### src/rtl/c_table_builder.sv
// Builds the 4-entry FM-index C-table: counts A/C/G/T in a symbol stream, then writes prefix sums.
// Define C_TABLE_SAT_EN for saturating counters/sums with a sticky overflow flag (default: wrap, overflow=0).
module c_table_builder #(
  parameter int DATA_W   = 8,
  parameter int SENTINEL = 1
) (
  input  logic              clk,
  input  logic              rst,
  input  logic              start,
  input  logic              sym_valid,
  input  logic [1:0]        symbol,
  input  logic              sym_last,
  output logic              sym_ready,
  output logic              wr_en,
  output logic [1:0]        wr_addr,
  output logic [DATA_W-1:0] wr_data,
  output logic              busy,
  output logic              done,
  output logic              overflow
);

  localparam logic [1:0] S_IDLE  = 2'd0;
  localparam logic [1:0] S_COUNT = 2'd1;
  localparam logic [1:0] S_WRITE = 2'd2;
  localparam logic [1:0] S_DONE  = 2'd3;

  localparam logic [DATA_W-1:0] SENT_V = DATA_W'(SENTINEL);

  logic [1:0]        r_state;
  logic [DATA_W-1:0] r_cnt [4];
  logic [DATA_W-1:0] r_acc;
  logic [1:0]        r_idx;

  logic              w_accept;
  logic              w_lastWrite;
  logic [DATA_W-1:0] w_cntNext;
  logic [DATA_W-1:0] w_sumNext;

  assign w_accept    = (r_state == S_COUNT) && sym_valid;
  assign w_lastWrite = (r_idx == 2'd3);

`ifdef C_TABLE_SAT_EN
  localparam logic [DATA_W-1:0] MAX_V = '1;

  logic [DATA_W:0] w_cntFull;
  logic [DATA_W:0] w_sumFull;
  logic            w_cntSat;
  logic            w_sumSat;
  logic            r_overflow;

  assign w_cntFull = {1'b0, r_cnt[symbol]} + {{DATA_W{1'b0}}, 1'b1};
  assign w_sumFull = {1'b0, r_acc} + {1'b0, r_cnt[r_idx]};
  assign w_cntSat  = w_cntFull[DATA_W];
  assign w_sumSat  = w_sumFull[DATA_W];
  assign w_cntNext = w_cntSat ? MAX_V : w_cntFull[DATA_W-1:0];
  assign w_sumNext = w_sumSat ? MAX_V : w_sumFull[DATA_W-1:0];

  // Sticky flag; the sum after entry 3 is never written, so it cannot raise overflow.
  always_ff @(posedge clk or posedge rst) begin
    if (rst) begin
      r_overflow <= 1'b0;
    end else if ((r_state == S_IDLE) && start) begin
      r_overflow <= 1'b0;
    end else if (w_accept && w_cntSat) begin
      r_overflow <= 1'b1;
    end else if ((r_state == S_WRITE) && !w_lastWrite && w_sumSat) begin
      r_overflow <= 1'b1;
    end
  end

  assign overflow = r_overflow;
`else
  assign w_cntNext = r_cnt[symbol] + DATA_W'(1);
  assign w_sumNext = r_acc + r_cnt[r_idx];
  assign overflow  = 1'b0;
`endif

  always_ff @(posedge clk or posedge rst) begin
    if (rst) begin
      r_state <= S_IDLE;
      r_acc   <= '0;
      r_idx   <= 2'd0;
      for (int i = 0; i < 4; i++) begin
        r_cnt[i] <= '0;
      end
    end else begin
      case (r_state)
        S_IDLE: begin
          if (start) begin
            for (int i = 0; i < 4; i++) begin
              r_cnt[i] <= '0;
            end
            r_state <= S_COUNT;
          end
        end
        S_COUNT: begin
          if (w_accept) begin
            r_cnt[symbol] <= w_cntNext;
            if (sym_last) begin
              r_acc   <= SENT_V;
              r_idx   <= 2'd0;
              r_state <= S_WRITE;
            end
          end
        end
        S_WRITE: begin
          // r_acc always holds the entry being written this cycle.
          if (w_lastWrite) begin
            r_state <= S_DONE;
          end else begin
            r_acc <= w_sumNext;
            r_idx <= r_idx + 2'd1;
          end
        end
        default: begin
          r_state <= S_IDLE;
        end
      endcase
    end
  end

  assign sym_ready = (r_state == S_COUNT);
  assign wr_en     = (r_state == S_WRITE);
  assign wr_addr   = wr_en ? r_idx : 2'd0;
  assign wr_data   = wr_en ? r_acc : '0;
  assign busy      = (r_state != S_IDLE);
  assign done      = (r_state == S_DONE);

endmodule

### config.mk
export PLATFORM = asap7
export DESIGN_NAME = c_table_builder
export DESIGN_NICKNAME = d
export VERILOG_FILES = /design/src/rtl/c_table_builder.sv
export SDC_FILE = /design/constraint.sdc
export NUM_CORES = 1
export LEC_CHECK = 0
export BUFFER_PORTS_ARGS = -buffer_cell BUFx4_ASAP7_75t_R
export CAP_MARGIN = 20
export CORE_MARGIN = 2
export CORE_UTILIZATION = 30
export CORNER = TC
export DETAILED_ROUTE_END_ITERATION = 10
export PLACE_DENSITY = 0.52
export SETUP_SLACK_MARGIN = 2.0
export SYNTH_ARGS = -nofsm -noshare
export SYNTH_HDL_FRONTEND = slang
export SYNTH_SLANG_ARGS = --single-unit
### constraint.sdc
# times in ps, capacitances in fF
create_clock -name clk -period 420 [get_ports clk]
set_input_delay 0 -clock clk [delete_from_list [all_inputs] [get_ports clk]]
set_output_delay 0 -clock clk [all_outputs]
set_load 5 [all_outputs]
==> results of run 1 <==
state kept, by name, indices dropped and copies added, names as in the netlist:
signal and flops:
r_state 2, r_idx 2, r_acc 8, r_cnt 32
worst max-delay path, stage by stage, from the launching register on:
cell	delay, ps
DFFASRHQNx1	64
BUFx6f	26
AND2x2	21
AO211x2	30
NAND2x1	21
FAx1	31
OR2x2	33
AO31x2	21
AO221x1	28
AO221x1	32
XOR2x2	37
AND3x1	25
AO21x1	17
layout make-up:
class / count / area, um2 / area share, %
repair buffers: 37 / 3.50 / 6.33
clock buffers: 5 / 0.510 / 0.923
flip-flops and latches: 44 / 16.7 / 30.2
tie cells: 45 / 1.97 / 3.56
well taps: 92 / 2.68 / 4.85
multi-input cells: 248 / 27.9 / 50.5
inverters: 39 / 1.74 / 3.14
clock inverters: 3 / 0.277 / 0.501
worst paths after layout:
check	start	end	slack [ps]	cells past startpoint
worst min register to register	r_cnt[0]	r_cnt[0]	56	1
max in group asynchronous	rst	r_cnt[30]	374	3
worst max register to register	r_idx[1]	r_acc[6]	21	12
worst min-delay path	rst	r_acc[7]	2	3
worst max-delay path	r_idx[1]	r_acc[6]	21	12
min in group clk	sym_valid	r_state[1]	3	4
cell usage in the layout (no fill, tap or decap), drive strengths merged, types with 2 or more instances in the layout:
master	count
AND2	25
AND3	19
AO21	39
AO211	8
AO221	2
AOI21	5
AOI22	2
BUF	42
DFFASRHQN	44
INV	42
MAJ	3
NAND2	26
NAND3	3
NOR2	20
NOR3	3
OA21	11
OA211	19
OAI21	9
OAI22	30
OR2	4
TIEHI	44
XNOR2	7
XOR2	4
routing by layer:
layer	part of all wire (%)	GRT usage (%)	routed length [um]	up-vias
M1	-	-	-	1317
M2	42	11.2	449	2001
M3	49	9.00	516	157
M4	7.4	1.18	79	21
M5	1.5	0.919	16	2
M6	0	0	0	0
M7	0	0	0	-
kinds of logic after synthesis:
group                    Yosys count
AO/OA/AOI/OAI                    130
other                              2
adder cells (fa/ha/maj)            4
flip-flops                        44
XOR/XNOR                          11
buffers and inverters             62
AND/OR/NAND/NOR                  103
metrics by stage:
| step | power (mW) | instances |
|---|---|---|
| 2_1_floorplan | 0.618 | 399 |
| 3_3_place_gp | 0.672 | 498 |
| 5_1_grt | 0.783 | 513 |
| 3_5_place_dp | 0.675 | 498 |
| 4_1_cts | 0.754 | 513 |
| 6_report | 0.750 | 513 |
power by group:
part	leakage [nW]	internal (mW)	switching (mW)
Combinational	32.6	0.206	0.268
Clock	0.929	0.0258	0.0472
Sequential	6.64	0.153	0.0494
Total	40.2	0.385	0.365
what timing repair did:
item	4_1_cts	5_1_grt
setup endpoints to repair	1	0
endpoints found under the hold margin	47	0
hold buffers	6	0
setup buffers	1	0
==> key figures, run 1 <==
Run status
  – Outcome: completed

Synthesis
  – Synth area leader: DFFASRHQNx1
  – YS warnings: 1
  – Synth top cells by count: DFFASRHQNx1 (44), AO21x1 (38), INVx1 (38)
  – Adder-Cell Fraction of Synth Area: 1.23%
  – Largest family of logic cells by synthesized area: compound AO/OA/AOI/OAI gates
  – Mapped Cells: 356
  – Post-synth cell types: 38
  – Mean Syn Cell Area: 0.136 um2
  – Async S/R FF share, synth: 100%
  – Cell Area, Synth: 48.4 um2
  – Most frequent cell after synthesis: DFFASRHQNx1
  – Register bit total from synthesis: 44
  – Sequential area share after synthesis: 34.4%
  – Compound-gate portion of the synthesized area: 33.3%
  – Ys flop type: DFFASRHQNx1
  – Simple-Gate Fraction of Synth Area: 19.6%
  – Top-area cell type share of the netlist area: 34.4%
  – XOR/XNOR Fraction of Synth Area: 3.64%
  – Top cells by area, synth: DFFASRHQNx1 (34%), OAI22x1 (9.0%), AO21x1 (6.9%)

Routing
  – Vias per cell: 6.82
  – Drc violations: 0
  – Antenna-violating nets left: 0
  – Routed len/inst: 2.07 um
  – DR iter-0 viols: 90
  – Total Wirelength: 1060 um
  – Router iterations before antenna repair: 3
  – Via count: 3498

Worst hold path
  – Hold Path Class: input port to async pin

Timing
  – Minimum clock period: 399 ps
  – RSZ-0062 raised after global routing: false
  – Final Setup Violations: 0
  – Final period util: 95.0%
  – Clk_skew: 4.26 ps
  – Fin. max-slew vios: 0
  – Worst hold slack: 1.92 ps
  – Slew HR: 38.3%
  – Worst slew pin tran: 198 ps
  – Final setup TNS: 0 ps
  – Fmax: 2510 MHz
  – Final hold vios: 0
  – Setup ws final: 21.0 ps

Run
  – Max cap viols: 0

Die
  – FP Rows: 46
  – Die ar.: 279 um2
  – Die H: 16.7 um
  – Area of the core: 157 um2
  – I/O pin cnt: 22
  – Initial Util: 30.9%
  – Die width: 16.7 um

Layout
  – Synth-to-layout area growth: 14.2%
  – Fill count: 767
  – Final Util: 35.2%
  – Share of cells above drive strength 1: 31.1%
  – Finished Cell Area: 55.3 um2
  – Ant diodes: 0
  – Final Net Count: 428

Clock tree
  – Clock sink total: 44
  – Clk buf depth: 2
  – Post-cts sizing count: 0
  – CTS root buffer: BUFx4
  – TritonCTS buffer count: 5
  – CTS tree: built
  – CTS H-tree depth: 2
  – Clock-pin slew on the worst setup and hold paths: 28 ps
  – Worst-Skew Late Latency: 60 ps

GRT
  – Global-route wire length before repair: 1650 um
  – Pin count of the biggest net entering global routing: 45
  – Aggregate global routing overflow: 0
  – Total GRT Usage: 4.61%
  – Vias in the first global route: 3047

Power and ir drop
  – Pleak: 40.2 nW
  – PD cells: 13600 nW/um2
  – VDD IR max: 0.00303 V

Placed design
  – Placer congestion estimate: 0.541
  – Port buffer count: 20
  – Placement Cell Area: 53.9 um2
  – Post-DP HPWL: 800 um
  – Setup WS pre-CTS: 3.32 ps

Worst setup path
  – CP Capture Type: flop
  – CP Max Fanout: 9
  – Critical Setup Path Class: flop to flop
  – Setup crit start kind: flop
  – CP Data Required Time: 466 ps
  – CP arrival: 445 ps
Note: power is estimated with default switching activity, not from simulation.
==> run 2, diff against run 1 <==
--- a/config.mk
+++ b/config.mk
@@ -10,6 +10,7 @@
 export CORE_MARGIN = 2
 export CORE_UTILIZATION = 30
 export CORNER = TC
+export CTS_BUF_LIST = BUFx4_ASAP7_75t_R BUFx8_ASAP7_75t_R BUFx16f_ASAP7_75t_R
 export DETAILED_ROUTE_END_ITERATION = 10
 export PLACE_DENSITY = 0.52
 export SETUP_SLACK_MARGIN = 2.0
==> constraint.sdc (replaced) <==
# times in ps, capacitances in fF
create_clock -name clk -period 420 [get_ports clk]
set_input_delay 63 -clock clk [delete_from_list [all_inputs] [get_ports clk]]
set_output_delay 63 -clock clk [all_outputs]
set_load 5 [all_outputs]
==> key figures, run 2 (synthesis results as in run 1) <==
Run status
  – Outcome: completed

Placed design
  – Placer congestion estimate: 0.543
  – Port buffer count: 20
  – Post-DP HPWL: 797 um
  – Inst Count DP: 497

Layout
  – Ant diodes: 0
  – Largest reg by FF count: r_cnt
  – Max FFs per register: 32
  – Share of cells above drive strength 1: 30.0%
  – Fin cells: 506
  – Area taken by flip-flops and latches: 16.7 um2
  – Synth-to-layout area growth: 13.3%
  – Final Net Count: 421
  – Multi-input logic area: 27.9 um2
  – Top flop regs: r_cnt (32), r_acc (8)
  – Commonest non-fill, non-tap cells in the layout: DFFASRHQNx1 (44), TIEHIx1 (44), AO21x1 (38)
  – Fill count: 783

Worst setup path
  – CP Data Required Time: 467 ps
  – CP Capture Type: flop
  – Setup crit start kind: flop
  – CP Launch Point: r_idx[1]
  – Critical Setup Path Class: flop to flop
  – RR Startpoint: r_idx[1]
  – CP Max Fanout: 9
  – CP arrival: 448 ps

Power and ir drop
  – VDD IR max: 0.00272 V
  – Pleak: 39.7 nW
  – PD cells: 13700 nW/um2

Run
  – Max cap viols: 0

Routing
  – Routed wl M4: 55 um
  – DR WL M3: 530 um
  – Vias per cell: 6.64
  – Router iterations before antenna repair: 3
  – DR iter-0 viols: 59
  – Routed len/inst: 2.13 um
  – Drc violations: 0
  – Antenna-violating nets left: 0
  – Via count: 3361
  – Total Wirelength: 1080 um
  – Length of routed wiring on M2: 473 um

Die
  – Die width: 16.7 um
  – Area of the core: 157 um2
  – FP Rows: 46
  – I/O pin cnt: 22
  – Die ar.: 279 um2
  – Initial Util: 30.9%
  – Die H: 16.7 um

Timing
  – Fin. max-slew vios: 0
  – RSZ-0062 raised after global routing: false
  – Final hold vios: 0
  – Slew HR: 34.8%
  – Final setup TNS: 0 ps
  – Clk_skew: 3.34 ps
  – Final Setup Violations: 0
  – Minimum clock period: 400 ps
  – Fmax: 2500 MHz
  – Final period util: 95.3%
  – Worst slew pin tran: 209 ps

Clock tree
  – Post-CTS Repair Setup Buffers: 0
  – Worst-Skew Late Latency: 60 ps
  – CTS H-tree depth: 2
  – CTS Hold Bufs: 0
  – TritonCTS buffer count: 5
  – Post-cts sizing count: 0
  – CTS root buffer: BUFx4
  – Clock sink total: 44
  – CTS tree: built
  – Clk buf depth: 2
  – Clock-pin slew on the worst setup and hold paths: 28 ps

GRT
  – Vias in the first global route: 3091
  – Global-route wire length before repair: 1670 um
  – Total GRT Usage: 4.74%
  – Pin count of the biggest net entering global routing: 45
  – Aggregate global routing overflow: 0

Worst hold path
  – Hold Path Class: input port to flop
  – Hold path startpoint: sym_last
-- run 2: worst max-delay path, stage by stage (launching register included) --
cell and delay (ps):
DFFASRHQNx1 64, BUFx6f 26, AND2x2 21, AO211x2 29
NAND2x1 21, FAx1 31, OR2x2 33, AO31x2 21
AO221x1 28, AO221x1 32, XOR2x2 37, AND3x1 25
AO21x1 16
-- run 2: metrics by stage --
stage / worst slack [ps] / hold slack, ps / area (um2) / power (mW) / utilization [%]
final: 19.8 / 35.9 / 54.9 / 0.750 / 34.9
after global routing: 8.39 / 36.2 / 54.9 / 0.785 / 34.9
after CTS: 3.81 / 36.1 / 54.7 / 0.752 / 34.9
after detailed placement: 5.82 / 57.2 / 53.8 / 0.674 / 34.3
after global placement: 11.8 / 56.8 / 53.8 / 0.670 / 34.3
after floorplan: 15.8 / 55.3 / 50.3 / 0.618 / -
-- run 2: path summary, 6_finish.rpt --
| path | depth (start not counted) | to | slack (ps) |
|---|---|---|---|
| setup reg to reg | 12 | r_acc[6] | 20 |
| hold / removal | 3 | r_state[0] | 36 |
| min in group asynchronous | 2 | r_acc[7] | 50 |
| setup / recovery | 12 | r_acc[6] | 20 |
| hold reg to reg | 1 | r_cnt[6] | 56 |
| max in group asynchronous | 2 | r_cnt[27] | 322 |
-- run 2: final cells by class --
type | instances | area share, %
Timing Repair Buffer | 30 | 5.42
Clock buffer | 6 | 1.25
Multi-Input combinational cell | 248 | 51.0
Tie cell | 45 | 3.59
Tap cell | 92 | 4.89
Clock inverter | 2 | 0.319
Sequential cell | 44 | 30.4
Inverter | 39 | 3.16
-- run 2: power by group --
part | internal [mW] | switching, mW | total (mW)
clock network | 0.0319 | 0.0465 | 0.0785
registers | 0.153 | 0.0480 | 0.201
logic | 0.203 | 0.268 | 0.471
-- run 2: per-layer routing --
layer / part of all wire, % / track usage, % / up-vias
M7: 0 / 0 / -
M6: 0 / 0 / 0
M5: 1.9 / 1.16 / 0
M4: 5.1 / 1.27 / 21
M3: 49 / 9.32 / 102
M2: 44 / 11.2 / 1935
M1: - / - / 1303
